**config.mk**
```make
export PLATFORM = asap7
export DESIGN_NAME = systolic_sched
export DESIGN_NICKNAME = d
export VERILOG_FILES = /design/src/rtl/systolic_sched.sv
export SDC_FILE = /design/constraint.sdc
export NUM_CORES = 1
export LEC_CHECK = 0
export BUFFER_PORTS_ARGS = -buffer_cell BUFx2_ASAP7_75t_R
export CAP_MARGIN = 20
export CORE_MARGIN = 0.75
export CORE_UTILIZATION = 29
export CORNER = TC
export CTS_BUF_LIST = BUFx8_ASAP7_75t_R BUFx16f_ASAP7_75t_R
export DETAILED_ROUTE_END_ITERATION = 8
export GPL_TIMING_DRIVEN = 0
export PLACE_DENSITY_LB_ADDON = 0.1
export SYNTH_ARGS = -nofsm -noshare
export SYNTH_HDL_FRONTEND = slang
export SYNTH_SLANG_ARGS = --single-unit
export TNS_END_PERCENT = 1
```
**constraint.sdc**
```tcl
# times in ps, capacitances in fF
create_clock -name clk -period 364 [get_ports clk]
set_input_delay 18.2 -clock clk [delete_from_list [all_inputs] [get_ports clk]]
set_output_delay 18.2 -clock clk [all_outputs]
set_load 1 [all_outputs]
```
**src/rtl/systolic_sched.sv**
```systemverilog
// Tile scheduler: sweeps col weight columns per tile into the array, fires conv_ctrl, waits conv_finish.
// Latency: first read 1 cycle after start, conv_ctrl at col+2, done 2 cycles after the last conv_finish.
// Backpressure: none; start is ignored while busy. Optional RUN watchdog under `define SCHED_TIMEOUT_EN.
module systolic_sched #(
  parameter int col     = 32,
  parameter int row     = 32,
  parameter int ADDR_W  = 10,
  parameter int TILE_W  = 8,
  parameter int TIMEOUT = 4096
) (
  input  logic              clk,
  input  logic              nrst,
  input  logic              start,
  input  logic [TILE_W-1:0] num_tiles,
  output logic              busy,
  output logic              done,
  output logic [TILE_W-1:0] tile_idx,
  output logic              wbuf_rd_en,
  output logic [ADDR_W-1:0] wbuf_rd_addr,
  output logic [col-1:0]    weight_en,
  output logic              conv_ctrl,
  input  logic              conv_finish,
  output logic              err
);

  localparam int CW = (col > 1) ? $clog2(col) : 1;

  if (col < 2 || row < 1 || TIMEOUT < 1) begin : g_cfg_check
    $error("systolic_sched: unsupported configuration");
  end

  typedef enum logic [2:0] {
    S_IDLE, S_LOAD, S_FLUSH, S_START, S_RUN, S_DONE
  } state_t;

  state_t            state;
  logic [CW-1:0]     col_cnt;
  logic [TILE_W-1:0] num_q;

`ifdef SCHED_TIMEOUT_EN
  localparam int WD_W = $clog2(TIMEOUT + 1);
  logic [WD_W-1:0] wd;
`else
  assign err = 1'b0;
`endif

  always_ff @(posedge clk or negedge nrst) begin
    if (!nrst) begin
      state        <= S_IDLE;
      col_cnt      <= '0;
      num_q        <= '0;
      busy         <= 1'b0;
      done         <= 1'b0;
      tile_idx     <= '0;
      wbuf_rd_en   <= 1'b0;
      wbuf_rd_addr <= '0;
      weight_en    <= '0;
      conv_ctrl    <= 1'b0;
`ifdef SCHED_TIMEOUT_EN
      wd           <= '0;
      err          <= 1'b0;
`endif
    end else begin
      weight_en <= '0;
      conv_ctrl <= 1'b0;
      done      <= 1'b0;
      case (state)
        S_IDLE: begin
          if (start) begin
            num_q        <= num_tiles;
            tile_idx     <= '0;
            busy         <= 1'b1;
            col_cnt      <= '0;
            wbuf_rd_addr <= '0;
`ifdef SCHED_TIMEOUT_EN
            err          <= 1'b0;
`endif
            if (num_tiles == '0) begin
              state <= S_DONE;
            end else begin
              state      <= S_LOAD;
              wbuf_rd_en <= 1'b1;
            end
          end
        end
        S_LOAD: begin
          // The column enable trails the read by one cycle to line up with buffer data.
          weight_en <= {{(col-1){1'b0}}, 1'b1} << col_cnt;
          if (col_cnt == CW'(col - 1)) begin
            wbuf_rd_en <= 1'b0;
            col_cnt    <= '0;
            state      <= S_FLUSH;
          end else begin
            col_cnt      <= col_cnt + 1'b1;
            wbuf_rd_addr <= wbuf_rd_addr + 1'b1;
          end
        end
        S_FLUSH: begin
          conv_ctrl <= 1'b1;
          state     <= S_START;
        end
        S_START: begin
          state <= S_RUN;
`ifdef SCHED_TIMEOUT_EN
          wd    <= '0;
`endif
        end
        S_RUN: begin
          if (conv_finish) begin
            if (tile_idx == num_q - 1'b1) begin
              state <= S_DONE;
            end else begin
              // Tiles are contiguous, so the running address already equals tile_idx*col+c.
              tile_idx     <= tile_idx + 1'b1;
              wbuf_rd_addr <= wbuf_rd_addr + 1'b1;
              wbuf_rd_en   <= 1'b1;
              state        <= S_LOAD;
            end
          end
`ifdef SCHED_TIMEOUT_EN
          else if (wd == WD_W'(TIMEOUT - 1)) begin
            err   <= 1'b1;
            done  <= 1'b1;
            busy  <= 1'b0;
            state <= S_IDLE;
          end else begin
            wd <= wd + 1'b1;
          end
`endif
        end
        S_DONE: begin
          done  <= 1'b1;
          busy  <= 1'b0;
          state <= S_IDLE;
        end
        default: state <= S_IDLE;
      endcase
    end
  end

endmodule

```
; Yosys cells after proc, flatten, opt, wreduce, memory -nomap -nowiden
; Index checks and enable logic that the tools add are counted.
; Widths: inputs -> output; s select.
[op_classes]
addsub = 4
n_eq_ne = 13
shifts = 1
muxes = 29
reduce_logical = 13
[op_table]
columns = op, n
row1 = $mux 10, 4
row2 = $mux 32, 1
row3 = $shl 1x5->32 const A, 1
row4 = $pmux 10 s3, 1
row5 = $mux 8, 3
row6 = $pmux 8 s2, 1
row7 = $mux 3, 5
row8 = $pmux 3 s5, 1
row9 = $ne 2x2->1 const B, 6
row10 = $add 10x1->10 const B, 1
row11 = $mux 5, 2
row12 = $pmux 5 s2, 1
row13 = $add 8x1->8 const B, 1
row14 = $eq 8x8->1, 1
row15 = $logic_not 8->1, 1
row16 = $mux 1, 8
row17 = $sub 8x1->8 const B, 1
row18 = $eq 3x2->1 const B, 2
row19 = $eq 3x3->1 const B, 2
row20 = $reduce_and 2->1, 3
row21 = $reduce_and 6->1, 1
row22 = $reduce_bool 2->1, 3
row23 = $add 5x1->5 const B, 1
row24 = $eq 5x5->1 const B, 1
row25 = other kinds (8), 8
[word_totals]
regBits = 70
in_bits = 12
output_inout_bits = 55
word_cells = 70

; Longest topological paths before layout
; Gate-level depths: netlist of the first run.
[logic_depth]
ltp_word = 5
mapped_depth = 9
ltp_nobuf = 6

; Worst setup path after synthesis of the first run
; OpenSTA, ideal clock, no wires.
[synth_path]
path_type = flip-flop to flip-flop
startpoint = reg num_q[3]
endpoint = reg wbuf_rd_addr[2]
setup_ps = 28.5
t_arrival_ps = 304.2
t_required_ps = 335.5
setup_slack_ps = 31.3
path_stages_with_launch = 9
path_buffers = 2
path_cell_list = DFFASRHQNx1 -> AND4x2 -> XNOR2x2 -> AO211x2 -> OR5x1 -> BUFx6f -> BUFx12f -> AND4x1 -> OAI22x1
[synth_via]
elab_chain_len = 4
[synth_rtl]
columns = item, line_no
row1 = from (decl), 38  ; logic [TILE_W-1:0] num_q;
row2 = from (signal assigned), 70  ; num_q <= num_tiles;
row3 = $sub 8x1->8, 110  ; if (tile_idx == num_q - 1'b1) begin
row4 = $eq 8x8->1, 110
row5 = $ne 2x2->1 (no line), n/a
row6 = $reduce_and 5->1 (no line), n/a
row7 = to (signal assigned), 95  ; wbuf_rd_addr <= wbuf_rd_addr + 1'b1;
row8 = to (signal assigned), 115  ; wbuf_rd_addr <= wbuf_rd_addr + 1'b1;
row9 = to (decl), 19  ; output logic [ADDR_W-1:0] wbuf_rd_addr,
; No other way between the ends.
; A chain may end at the register's enable or synchronous reset.

; Worst setup path in the final report of the first run
[layout_path]
startpoint = reg num_q[3]
endpoint = reg wbuf_rd_en
[layout_via]
elab_chain_len = 4
[layout_rtl]
columns = item, line_no
row1 = $sub 8x1->8, 110
row2 = $eq 8x8->1, 110
row3 = $ne 2x2->1 (no line), n/a
row4 = $reduce_and 6->1 (no line), n/a
row5 = to (signal assigned), 82  ; wbuf_rd_en <= 1'b1;
row6 = to (signal assigned), 90  ; wbuf_rd_en <= 1'b0;
row7 = to (signal assigned), 116  ; wbuf_rd_en <= 1'b1;
row8 = to (decl), 18  ; output logic wbuf_rd_en,
; No other way between the ends.

==> results of run 1 <==
-- synth_stat cells, drive strengths merged --
cell and instances:
OR3 24, NAND2 15, BUF 21, AOI21 2, AND5 7, OR2 6
NAND3 2, AO21 17, NOR3 1, OAI21 9, AND3 22, AOI211 1
DFFASRHQN 70, AND4 16, OAI22 11, INV 73, AO211 1, OR4 12
XNOR2 8, OA22 1, AND2 16, AOI22 1, TIEHI 1, AO22 1
NOR2 22, AO33 2, OA211 1, TIELO 1, OR5 4, OA21 9
AO32 3, XOR2 7
-- stage by stage --
step,utilization,power [mW]
after floorplan,-,0.667
after global placement,0.355,0.742
after detailed placement,0.359,0.748
after CTS,0.378,0.948
after global routing,0.378,0.983
final,0.378,0.940
-- worst max-delay path by stage --
stage                  start         endpoint  slack [ps]  depth (start not counted)
finish              num_q[3]       wbuf_rd_en          12                          8
global route        num_q[3]       wbuf_rd_en           4                          8
CTS                 num_q[3]       wbuf_rd_en          14                          8
detailed placement  num_q[3]  wbuf_rd_addr[9]          13                          8
global placement    num_q[3]  wbuf_rd_addr[4]          15                          8
floorplan           num_q[3]  wbuf_rd_addr[2]          31                          8
-- kinds of logic (layout without fill, tap and decap cells) --
logic type,count (synthesis),count (layout),share of synthesized area
other,2,71,0.00158
buffers and inverters,94,192,0.0928
flip-flops,70,70,0.480
AND/OR/NAND/NOR,147,147,0.256
AO/OA/AOI/OAI,59,59,0.125
XOR/XNOR,15,15,0.0451
-- power by group --
group	switching, mW	internal [mW]	leakage (nW)
sequential	0.0351	0.211	10.4
clock	0.101	0.0957	3.02
combinational	0.273	0.224	36.3
total	0.409	0.531	49.7
-- routing by layer --
layer  vias up  global-route usage  routed length (µm)
M5           0              0.0195                  37
M1        1537                   -                   -
M6           0                   0                   0
M3         173               0.125                 566
M4          48              0.0208                  83
M7           -                   0                   0
M2        2213               0.145                 481
-- flip-flops by register name, summed over array words and instances (netlist names) --
register	flops
weight_en	32
wbuf_rd_en	1
wbuf_rd_addr	10
num_q	8
conv_ctrl	1
col_cnt	5
state	3
busy	1
done	1
tile_idx	8
-- worst min-delay path, cell delays in order --
cell and delay (ps):
BUFx2_ASAP7_75t_R 15, BUFx2_ASAP7_75t_R 18, AO21x1_ASAP7_75t_R 20
-- cell type report --
cell class,count,share of cell area
clock buffer,9,0.0224
multi-input combinational,221,0.335
clock inverter,7,0.0131
timing repair buffer,82,0.0927
tap,100,0.0415
tie,71,0.0442
buffer,21,0.0276
sequential,70,0.378
inverter,73,0.0454
==> impl_results.rst, run 1 <==
.. list-table::
   :header-rows: 1

   * - Metric
     - Value
   * - Result of the run
     - finished clean
   * - First-pass GRT wire length
     - approximately 1900 µm
   * - Tightest Pin Transition
     - roughly 83 ps
   * - Worst path required time
     - between 400 and 500 ps
   * - Maximum vdd drop
     - 0.00294 V
   * - Yosys warnings
     - 1
   * - Top cell family by delay on the critical path
     - simple AND/OR/NAND/NOR gates
   * - Post-place setup slack
     - 13.2 ps
   * - Worst reg2reg path depth
     - 8
   * - DIE AREA
     - 234 µm²
   * - I/O pin count
     - 67
   * - Leakage power
     - slightly below 50 nW
   * - Footprint of the flip-flops and latches
     - 26.5 µm²
   * - Global-route total usage across every layer
     - 0.0632
   * - Area of the core region
     - approximately 190 µm²
   * - Pwr/cell area
     - 13,400 mW/mm²
   * - Sum of net half-perimeters after detailed placement
     - slightly below 900 µm
   * - Gate count after technology mapping
     - around 390
   * - Register-to-register path setup slack
     - 12 ps
   * - Total wire length
     - between 1000 and 1500 µm
   * - Dominant cells by area after synthesis
     - DFFASRHQNx1_ASAP7_75t_R (48%), INVx1_ASAP7_75t_R (5.8%), OR3x1_ASAP7_75t_R (3.8%)
   * - Worst slew margin relative to its limit
     - 0.742
   * - Hold slack
     - between 1.5 and 2 ps
   * - Max-capacitance violation count
     - 0
   * - Routed len/inst
     - approximately 1.8 µm
   * - Clock latency reported for the late side of the worst-skew pair
     - 55 ps
   * - Total vias in the final route
     - 3,971
   * - ANT nets after route
     - 0
   * - Post-route design area
     - roughly 70 µm²
   * - Hold Path Origin
     - num_tiles[6]
   * - IO buf count
     - 65
   * - Arrival @ worst endpoint
     - between 300 and 400 ps
   * - Total number of nets in the final design
     - around 560
   * - Share of the yosys chip area belonging to registers
     - 0.480
   * - Hold depth
     - 3
   * - P&R area growth vs syn
     - 27.0%
   * - Share of final-layout standard cells stronger than drive strength 1
     - 0.307
   * - Number of cell rows
     - 50
   * - Maximum number of pins on one net before global-route repair
     - 24
   * - Initial cell density of the core
     - 0.298
   * - Worst reg2reg path endpoint
     - wbuf_rd_en
   * - Area after detailed placement
     - between 60 and 70 µm²
   * - Final routed DRC violation total
     - 0
   * - Largest stage delay on the critical path
     - roughly 80 ps
   * - Min-delay worst type
     - in -> reg
   * - Smallest setup slack after layout
     - between 10 and 15 ps
   * - Slowest cell on the critical path
     - DFFASRHQNx1_ASAP7_75t_R
   * - Number of failing hold endpoints at the final stage
     - 0
   * - Number of global-route vias before repair
     - between 3,000 and 4,000
   * - Area of the multi-input gates
     - between 20 and 25 µm²
   * - Number of levels in the clock H-tree
     - 3
   * - Count of buffers added by post-CTS timing repair for setup
     - 0
   * - Launch point of the worst reg-to-reg path
     - num_q[3]
   * - Cell taking the most area after synthesis
     - DFFASRHQNx1_ASAP7_75t_R
   * - Cell Area, Synth
     - approximately 55 µm²
   * - Vertical die dimension
     - 15.3 µm
   * - Clk slew on worst S/H paths
     - approximately 18 ps
   * - Final cell count without fillers
     - between 600 and 700
   * - Total count of max-transition violations in the final report
     - 0
   * - Clock tree from TritonCTS
     - done
   * - Root buffer cell
     - BUFx8_ASAP7_75t_R
   * - Unrepaired setup endpoints after global routing
     - no
   * - Fraction of post-synthesis cell area in the top cell type by area
     - 0.480
   * - Maximum number of buffers from clock root to sink
     - 2
   * - X dimension of the die
     - around 15 µm
   * - Number of instances in the placed design
     - approximately 620
   * - Most common cell after layout, fill and taps aside
     - BUFx2_ASAP7_75t_R
   * - Final weighted congestion of routability-driven global placement
     - about 0.55
   * - Upper clock frequency limit
     - 2840 MHz
   * - Largest fanout on the critical path
     - 10
   * - Number of buffers added by the clock tree synthesis step
     - 9
   * - Total setup violations reported at the end of the flow
     - 0
   * - Flops & latches, synth
     - 70
   * - Ratio of routed vias to standard cells
     - just over 6
   * - Number of hold buffers added after cts
     - 13
   * - Number of antenna diodes
     - 0
   * - Worst Hold Endpoint
     - num_q[6]
   * - Global route overflow
     - 0
   * - Post-CTS resize count
     - 0
   * - Starting DRC count in detailed routing
     - 86
   * - Setup TNS after final layout
     - 0 ps
   * - Critical Setup Path Class
     - reg -> reg
   * - Synthesized area per cell
     - about 0.14 µm²
   * - Share of the cycle needed by the critical path after routing
     - 0.967
   * - Worst clock skew
     - just over 4 ps
   * - Worst setup SP type
     - flip-flop
   * - Worst Setup End Kind
     - flip-flop
   * - Router iterations before antenna repair
     - 4
   * - Leading cell types in the layout, fill and taps excluded
     - BUFx2_ASAP7_75t_R (94), INVx1_ASAP7_75t_R (73), DFFASRHQNx1_ASAP7_75t_R (70), TIEHIx1_ASAP7_75t_R (70), OR3x1_ASAP7_75t_R (24)
   * - Critical path cell sequence
     - AND4x2 > XNOR2x2 > AO211x2 > OR5x1 > BUFx6f > BUFx12f > NAND3x1 > OA22x2
   * - Final min period
     - between 300 and 400 ps
   * - Count of cell types in the netlist
     - 43
   * - Final-layout fill cell count
     - 963
   * - Number of buffer and inverter instances along the worst setup path
     - 2
   * - CTS sink cnt
     - 70
(Power assumes the default switching activity.)
==> run 2: changes to the inputs <==
--- a/config.mk
+++ b/config.mk
@@ -5,7 +5,7 @@
 export SDC_FILE = /design/constraint.sdc
 export NUM_CORES = 1
 export LEC_CHECK = 0
-export BUFFER_PORTS_ARGS = -buffer_cell BUFx2_ASAP7_75t_R
+export BUFFER_PORTS_ARGS = -buffer_cell BUFx3_ASAP7_75t_R
 export CAP_MARGIN = 20
 export CORE_MARGIN = 0.75
 export CORE_UTILIZATION = 29
==> impl_results.rst, run 2 (same netlist as run 1, synthesis figures left out) <==
.. list-table::
   :header-rows: 1

   * - Metric
     - Value
   * - Maximum number of buffers from clock root to sink
     - 2 (unchanged)
   * - Tightest Pin Transition
     - 257 ps (+175 ps)
   * - Maximum number of pins on one net before global-route repair
     - 71 (+200%)
   * - Final routed DRC violation total
     - 0 (unchanged)
   * - Sum of net half-perimeters after detailed placement
     - 851 µm (-4.7%)
   * - Global route overflow
     - 0 (unchanged)
   * - Total vias in the final route
     - 3,885 (-2.2%)
   * - Register-to-register path setup slack
     - 11 ps (about the same)
   * - Vertical die dimension
     - 15.3 µm (unchanged)
   * - Arrival @ worst endpoint
     - 389 ps (about the same)
   * - Wire length the detailed router placed on M2
     - 484 µm (+0.62%)
   * - Number of failing hold endpoints at the final stage
     - 14 (+14)
   * - Number of flip-flops under the largest register name
     - 32 (unchanged)
   * - Worst reg2reg path endpoint
     - wbuf_rd_en
   * - Starting DRC count in detailed routing
     - 103 (+20%)
   * - Clk slew on worst S/H paths
     - 18 ps (about the same)
   * - Unrepaired setup endpoints after global routing
     - no
   * - Root buffer cell
     - BUFx8_ASAP7_75t_R
   * - Total setup violations reported at the end of the flow
     - 0 (unchanged)
   * - DIE AREA
     - 234 µm² (unchanged)
   * - Router iterations before antenna repair
     - 3 (-1)
   * - Number of cell rows
     - 50 (unchanged)
   * - Total wire length
     - 1160 µm (-0.86%)
   * - Worst clock skew
     - 3.96 ps (-0.157 ps)
   * - Slowest cell on the critical path
     - DFFASRHQNx1_ASAP7_75t_R
   * - Largest registers
     - weight_en x32, wbuf_rd_addr x10
   * - Number of global-route vias before repair
     - 3,672 (-0.94%)
   * - Ratio of routed vias to standard cells
     - 5.97 (-1.7%)
   * - Share of final-layout standard cells stronger than drive strength 1
     - 0.303 (-0.00377)
   * - Final min period
     - 353 ps (+0.491 ps)
   * - P&R area growth vs syn
     - 27.4%
   * - M4 WL
     - 65 µm (-22%)
   * - Share of the cycle needed by the critical path after routing
     - 0.969 (+0.00135)
   * - Detail Route M3 WL
     - 567 µm (+0.18%)
   * - Area of the multi-input gates
     - 23.6 µm² (unchanged)
   * - Maximum vdd drop
     - 0.00276 V (-6.0%)
   * - Top cell family by delay on the critical path
     - simple AND/OR/NAND/NOR gates
   * - Smallest setup slack after layout
     - 11.4 ps (-0.491 ps)
   * - Min-delay worst type
     - in -> async
   * - IO buf count
     - 65 (unchanged)
   * - Global-route total usage across every layer
     - 0.0627 (-0.000506)
   * - Area of the core region
     - 186 µm² (unchanged)
   * - Number of buffers added by the clock tree synthesis step
     - 9 (unchanged)
   * - Initial cell density of the core
     - 0.298 (unchanged)
   * - X dimension of the die
     - 15.3 µm (unchanged)
   * - Worst setup SP type
     - flip-flop
   * - First-pass GRT wire length
     - 1830 µm (-1.3%)
   * - Footprint of the flip-flops and latches
     - 26.5 µm² (unchanged)
   * - Result of the run
     - complete, but fails checks
   * - Launch point of the worst reg-to-reg path
     - num_q[3]
   * - Critical path cell sequence
     - AND4x2 > XNOR2x2 > AO211x2 > OR5x1 > BUFx6f > BUFx12f > NAND3x1 > OA22x2
   * - Post-CTS resize count
     - 0 (unchanged)
   * - Worst slew margin relative to its limit
     - 0.196 (-0.546)
   * - Largest fanout on the critical path
     - 10 (unchanged)
   * - Number of buffer and inverter instances along the worst setup path
     - 2 (unchanged)
   * - Final-layout fill cell count
     - 979 (+1.7%)
   * - Post-place setup slack
     - 14.1 ps (+0.938 ps)
   * - Routed len/inst
     - 1.78 µm (-0.40%)
   * - Critical Setup Path Class
     - reg -> reg
   * - Max-capacitance violation count
     - 0 (unchanged)
   * - Most common cell after layout, fill and taps aside
     - INVx1_ASAP7_75t_R
   * - Pwr/cell area
     - 13,400 mW/mm² (+0.11%)
   * - Clock latency reported for the late side of the worst-skew pair
     - 55 ps (about the same)
   * - Top reg by flops
     - weight_en
   * - CTS sink cnt
     - 70 (unchanged)
   * - Worst Setup End Kind
     - flip-flop
   * - Upper clock frequency limit
     - 2840 MHz (-0.14%)
   * - Final weighted congestion of routability-driven global placement
     - 0.541 (-0.79%)
   * - Clock tree from TritonCTS
     - done
   * - Number of levels in the clock H-tree
     - 3 (unchanged)
   * - I/O pin count
     - 67 (unchanged)
   * - Leakage power
     - 52.3 nW (+5.3%)
   * - Largest stage delay on the critical path
     - 81 ps (about the same)
   * - Setup TNS after final layout
     - 0 ps (unchanged)
   * - Total count of max-transition violations in the final report
     - 0 (unchanged)
   * - Hold slack
     - -10.2 ps (-12.0 ps)
   * - Worst path required time
     - 400 ps (about the same)
   * - ANT nets after route
     - 0 (unchanged)
   * - Worst reg2reg path depth
     - 8 (unchanged)
   * - Violations in the final reports
     - negative hold slack
   * - Number of antenna diodes
     - 0 (unchanged)
   * - Total number of nets in the final design
     - 558 (-0.53%)
   * - Leading cell types in the layout, fill and taps excluded
     - INVx1_ASAP7_75t_R (73), DFFASRHQNx1_ASAP7_75t_R (70), TIEHIx1_ASAP7_75t_R (70)
==> run 2: metrics by stage <==
stage	std cells	util	hold slack [ps]	area, µm²	power [mW]
2_1_floorplan	456	-	-2.96	58.3	0.667
3_3_place_gp	621	0.360	42.5	67.0	0.749
3_5_place_dp	621	0.360	42.6	67.0	0.752
4_1_cts	651	0.379	0.558	70.5	0.953
5_1_grt	651	0.379	0.364	70.5	0.985
6_report	651	0.379	-10.2	70.5	0.943
==> run 2: metal layers <==
| metal | vias up | part of all wire | global-route usage |
|---|---|---|---|
| M1 | 1532 | - | - |
| M2 | 2141 | 0.42 | 0.142 |
| M3 | 168 | 0.49 | 0.125 |
| M4 | 44 | 0.056 | 0.0161 |
| M5 | 0 | 0.035 | 0.0249 |
| M6 | 0 | 0 | 0 |
| M7 | - | 0 | 0 |
==> run 2: area by class of cell <==
cell class / count / area share
Clock inverter: 7 / 0.0130
Tap cell: 100 / 0.0414
Sequential cell: 70 / 0.377
Multi-Input combinational cell: 221 / 0.335
Buffer: 21 / 0.0275
Clock buffer: 9 / 0.0223
Tie cell: 71 / 0.0441
Timing Repair Buffer: 79 / 0.0952
Inverter: 73 / 0.0453
==> run 2: worst max path at each step <==
stage / start / endpoint / slack, ps / depth (start not counted)
global placement: num_q[3] / wbuf_rd_addr[4] / 15 / 8
global route: num_q[3] / wbuf_rd_addr[9] / 5 / 8
floorplan: num_q[3] / wbuf_rd_addr[2] / 31 / 8
finish: num_q[3] / wbuf_rd_en / 11 / 8
detailed placement: num_q[3] / wbuf_rd_addr[6] / 14 / 8
CTS: num_q[3] / wbuf_rd_en / 14 / 8
==> run 2: power breakdown <==
group	internal (mW)	switching [mW]	leakage, nW
clock	0.0959	0.0998	3.02
combinational	0.229	0.273	38.9
sequential	0.211	0.0345	10.4
total	0.535	0.408	52.3
==> run 2: worst reg2reg max path, delay by kind of cell, from the launching register on <==
kind	cells	stage delay, ps
AO/OA/AOI/OAI	2	50
XOR/XNOR	1	42
buffers and inverters	2	48
flip-flops	1	81
AND/OR/NAND/NOR	3	113
==> run 2: repair_timing <==
item                                    4_1_cts  5_1_grt
setup buffers                                 0        0
endpoints found under the hold margin         9        0
endpoints found under the setup margin        0        0
hold buffers                                 14        0
==> run 3: changes to the inputs <==
--- a/config.mk
+++ b/config.mk
@@ -6,7 +6,6 @@
 export NUM_CORES = 1
 export LEC_CHECK = 0
 export BUFFER_PORTS_ARGS = -buffer_cell BUFx3_ASAP7_75t_R
-export CAP_MARGIN = 20
 export CORE_MARGIN = 0.75
 export CORE_UTILIZATION = 29
 export CORNER = TC
@@ -14,6 +13,7 @@
 export DETAILED_ROUTE_END_ITERATION = 8
 export GPL_TIMING_DRIVEN = 0
 export PLACE_DENSITY_LB_ADDON = 0.1
+export RECOVER_POWER = 50
 export SYNTH_ARGS = -nofsm -noshare
 export SYNTH_HDL_FRONTEND = slang
 export SYNTH_SLANG_ARGS = --single-unit
==> constraint.sdc (replaced) <==
# times in ps, capacitances in fF
create_clock -name clk -period 350 [get_ports clk]
set_input_delay 17.5 -clock clk [delete_from_list [all_inputs] [get_ports clk]]
set_output_delay 17.5 -clock clk [all_outputs]
set_load 1 [all_outputs]
==> impl_results.rst, run 3 (same netlist as run 1, synthesis figures left out) <==
.. list-table::
   :header-rows: 1

   * - Metric
     - Value
   * - Number of flip-flops under the largest register name
     - 32 (unchanged)
   * - Leading cell types in the layout, fill and taps excluded
     - INVx1_ASAP7_75t_R (73), DFFASRHQNx1_ASAP7_75t_R (70), TIEHIx1_ASAP7_75t_R (70)
   * - Share of the cycle needed by the critical path after routing
     - 0.982 (+0.0133)
   * - Number of failing hold endpoints at the final stage
     - 0 (-14)
   * - Number of antenna diodes
     - 0 (unchanged)
   * - Max-capacitance violation count
     - 0 (unchanged)
   * - X dimension of the die
     - 15.3 µm (unchanged)
   * - Largest stage delay on the critical path
     - 74 ps (-7 ps)
   * - Worst reg2reg path depth
     - 9 (+1)
   * - Area of the core region
     - 186 µm² (unchanged)
   * - Critical Path Source
     - num_q[1]
   * - Final cell count without fillers
     - 655 (+0.61%)
   * - Overall power after layout
     - 986 µW (+4.5%)
   * - Critical Setup Path Class
     - reg -> reg
   * - Global-route total usage across every layer
     - 0.0626 (about the same)
   * - IO buf count
     - 65 (unchanged)
   * - Upper clock frequency limit
     - 2910 MHz (+2.6%)
   * - Pwr/cell area
     - 14,000 mW/mm² (+4.5%)
   * - Min-delay worst type
     - in -> reg
   * - Initial cell density of the core
     - 0.298 (unchanged)
   * - Smallest setup slack after layout
     - 6.33 ps (-5.09 ps)
   * - Clk slew on worst S/H paths
     - 18 ps (about the same)
   * - Sum of net half-perimeters after detailed placement
     - 851 µm (unchanged)
   * - Total wire length
     - 1150 µm (-0.78%)
   * - Worst Setup End Kind
     - flip-flop
   * - Final-layout fill cell count
     - 992 (+1.3%)
   * - Layout Utilization
     - 0.379 (about the same)
   * - Tightest Pin Transition
     - 346 ps (+88.6 ps)
   * - Crit path depth
     - 9 (+1)
   * - Setup TNS after final layout
     - 0 ps (unchanged)
   * - Maximum vdd drop
     - 0.00287 V (+4.0%)
   * - Clock latency reported for the late side of the worst-skew pair
     - 55 ps (about the same)
   * - DIE AREA
     - 234 µm² (unchanged)
   * - Total number of nets in the final design
     - 562 (+0.72%)
   * - Final min period
     - 344 ps (-8.91 ps)
   * - Total vias in the final route
     - 3,865 (-0.51%)
   * - Total count of max-transition violations in the final report
     - 49 (+49)
   * - I/O pin count
     - 67 (unchanged)
   * - Root buffer cell
     - BUFx8_ASAP7_75t_R
   * - First-pass GRT wire length
     - 1830 µm (unchanged)
   * - Clock tree from TritonCTS
     - done
   * - Launch point of the worst reg-to-reg path
     - num_q[1]
   * - Routed len/inst
     - 1.76 µm (-1.4%)
   * - Total setup violations reported at the end of the flow
     - 0 (unchanged)
   * - Number of buffers added by the clock tree synthesis step
     - 9 (unchanged)
   * - Register-to-register path setup slack
     - 6 ps (-5 ps)
   * - ANT nets after route
     - 0 (unchanged)
   * - Post-CTS resize count
     - 0 (unchanged)
   * - Worst path required time
     - 386 ps (-14 ps)
   * - Vertical die dimension
     - 15.3 µm (unchanged)
   * - Maximum number of buffers from clock root to sink
     - 2 (unchanged)
   * - Final weighted congestion of routability-driven global placement
     - 0.541 (unchanged)
   * - Result of the run
     - complete, but fails checks
   * - Top cell family by delay on the critical path
     - simple AND/OR/NAND/NOR gates
   * - Violations in the final reports
     - max-slew violations
   * - Area of the multi-input gates
     - 23.6 µm² (unchanged)
   * - Share of final-layout standard cells stronger than drive strength 1
     - 0.308 (+0.00502)
   * - Worst clock skew
     - 3.91 ps (-0.0463 ps)
   * - Number of levels in the clock H-tree
     - 3 (unchanged)
   * - P&R area growth vs syn
     - 27.4% (about the same)
   * - Number of cell rows
     - 50 (unchanged)
   * - Starting DRC count in detailed routing
     - 87 (-16%)
   * - Global route overflow
     - 0 (unchanged)
   * - Number of instances in the placed design
     - 621 (unchanged)
   * - Leakage power
     - 51.4 nW (-1.8%)
   * - Most common cell after layout, fill and taps aside
     - INVx1_ASAP7_75t_R
   * - Footprint of the flip-flops and latches
     - 26.5 µm² (unchanged)
   * - Number of global-route vias before repair
     - 3,675 (+0.082%)
   * - Slowest cell on the critical path
     - DFFASRHQNx1_ASAP7_75t_R
   * - Post-place setup slack
     - 0.0895 ps (-14.0 ps)
   * - Number of buffer and inverter instances along the worst setup path
     - 3 (+1)
   * - Critical path cell sequence
     - BUFx3 > XNOR2x1 > OR3x1 > AO211x2 > OR5x1 > BUFx6f > BUFx12f > NAND3x1 > OA22x2
   * - Arrival @ worst endpoint
     - 380 ps (-9 ps)
   * - Maximum number of pins on one net before global-route repair
     - 71 (unchanged)
   * - Router iterations before antenna repair
     - 2 (-1)
   * - Critical path destination
     - wbuf_rd_en
   * - Largest fanout on the critical path
     - 10 (unchanged)
   * - Final routed DRC violation total
     - 0 (unchanged)
   * - Largest registers
     - weight_en x32, wbuf_rd_addr x10
   * - Unrepaired setup endpoints after global routing
     - no
   * - Worst reg2reg path endpoint
     - wbuf_rd_en
   * - Ratio of routed vias to standard cells
     - 5.90 (-1.1%)
   * - CTS sink cnt
     - 70 (unchanged)
   * - Worst slew margin relative to its limit
     - -0.0815 (-0.277)
   * - Worst setup SP type
     - flip-flop
   * - Top reg by flops
     - weight_en
## run 3: cell count changes in the layout (fill, tap and decap cells not counted), sizes merged
cell	delta
BUF	+4
## run 3: what timing repair did
action / 4_1_cts / 5_1_grt
setup endpoints to repair: 0 / 11
setup buffers: 0 / 3
hold buffers: 15 / 0
hold endpoints to repair: 9 / 0
## run 3: final cells by class
type,instances,area share
sequential,70,0.376
tie,71,0.0441
timing repair buffer,83,0.0956
multi-input combinational,221,0.334
clock buffer,9,0.0223
buffer,21,0.0275
tap,100,0.0414
inverter,73,0.0453
clock inverter,7,0.0130
## run 3: worst min path at each step
stage	from	endpoint	slack, ps	depth (start not counted)
after floorplan	nrst	busy	-4	0
after global routing	conv_finish	state[2]	8	4
after global placement	num_tiles[5]	num_q[5]	42	2
after detailed placement	num_tiles[5]	num_q[5]	42	2
final	conv_finish	state[2]	8	4
after CTS	nrst	tile_idx[0]	3	1
## run 3: report_power, final
group,switching (mW),internal [mW]
combinational,0.288,0.242
sequential,0.0331,0.219
clock,0.104,0.0997
## run 3: worst min-delay path: stages
cell                delay (ps)
BUFx2_ASAP7_75t_R           13
BUFx3_ASAP7_75t_R           16
INVx1_ASAP7_75t_R            7
AO32x1_ASAP7_75t_R          22
## run 3: metal layers
metal | global-route usage | up-vias | wire length [µm]
M2 | 0.141 | 2145 | 486
M5 | 0.0249 | 0 | 39
M4 | 0.0161 | 43 | 64
M3 | 0.125 | 136 | 560
M7 | 0 | - | 0
M6 | 0 | 0 | 0
M1 | - | 1541 | -
## run 3: per-stage QoR
step                instance area (µm²)  hold slack, ps
CTS                                70.5            2.53
detailed placement                 67.0            41.9
floorplan                          58.3           -3.66
finish                             70.5            8.37
global route                       70.5            7.60
global placement                   67.0            41.8
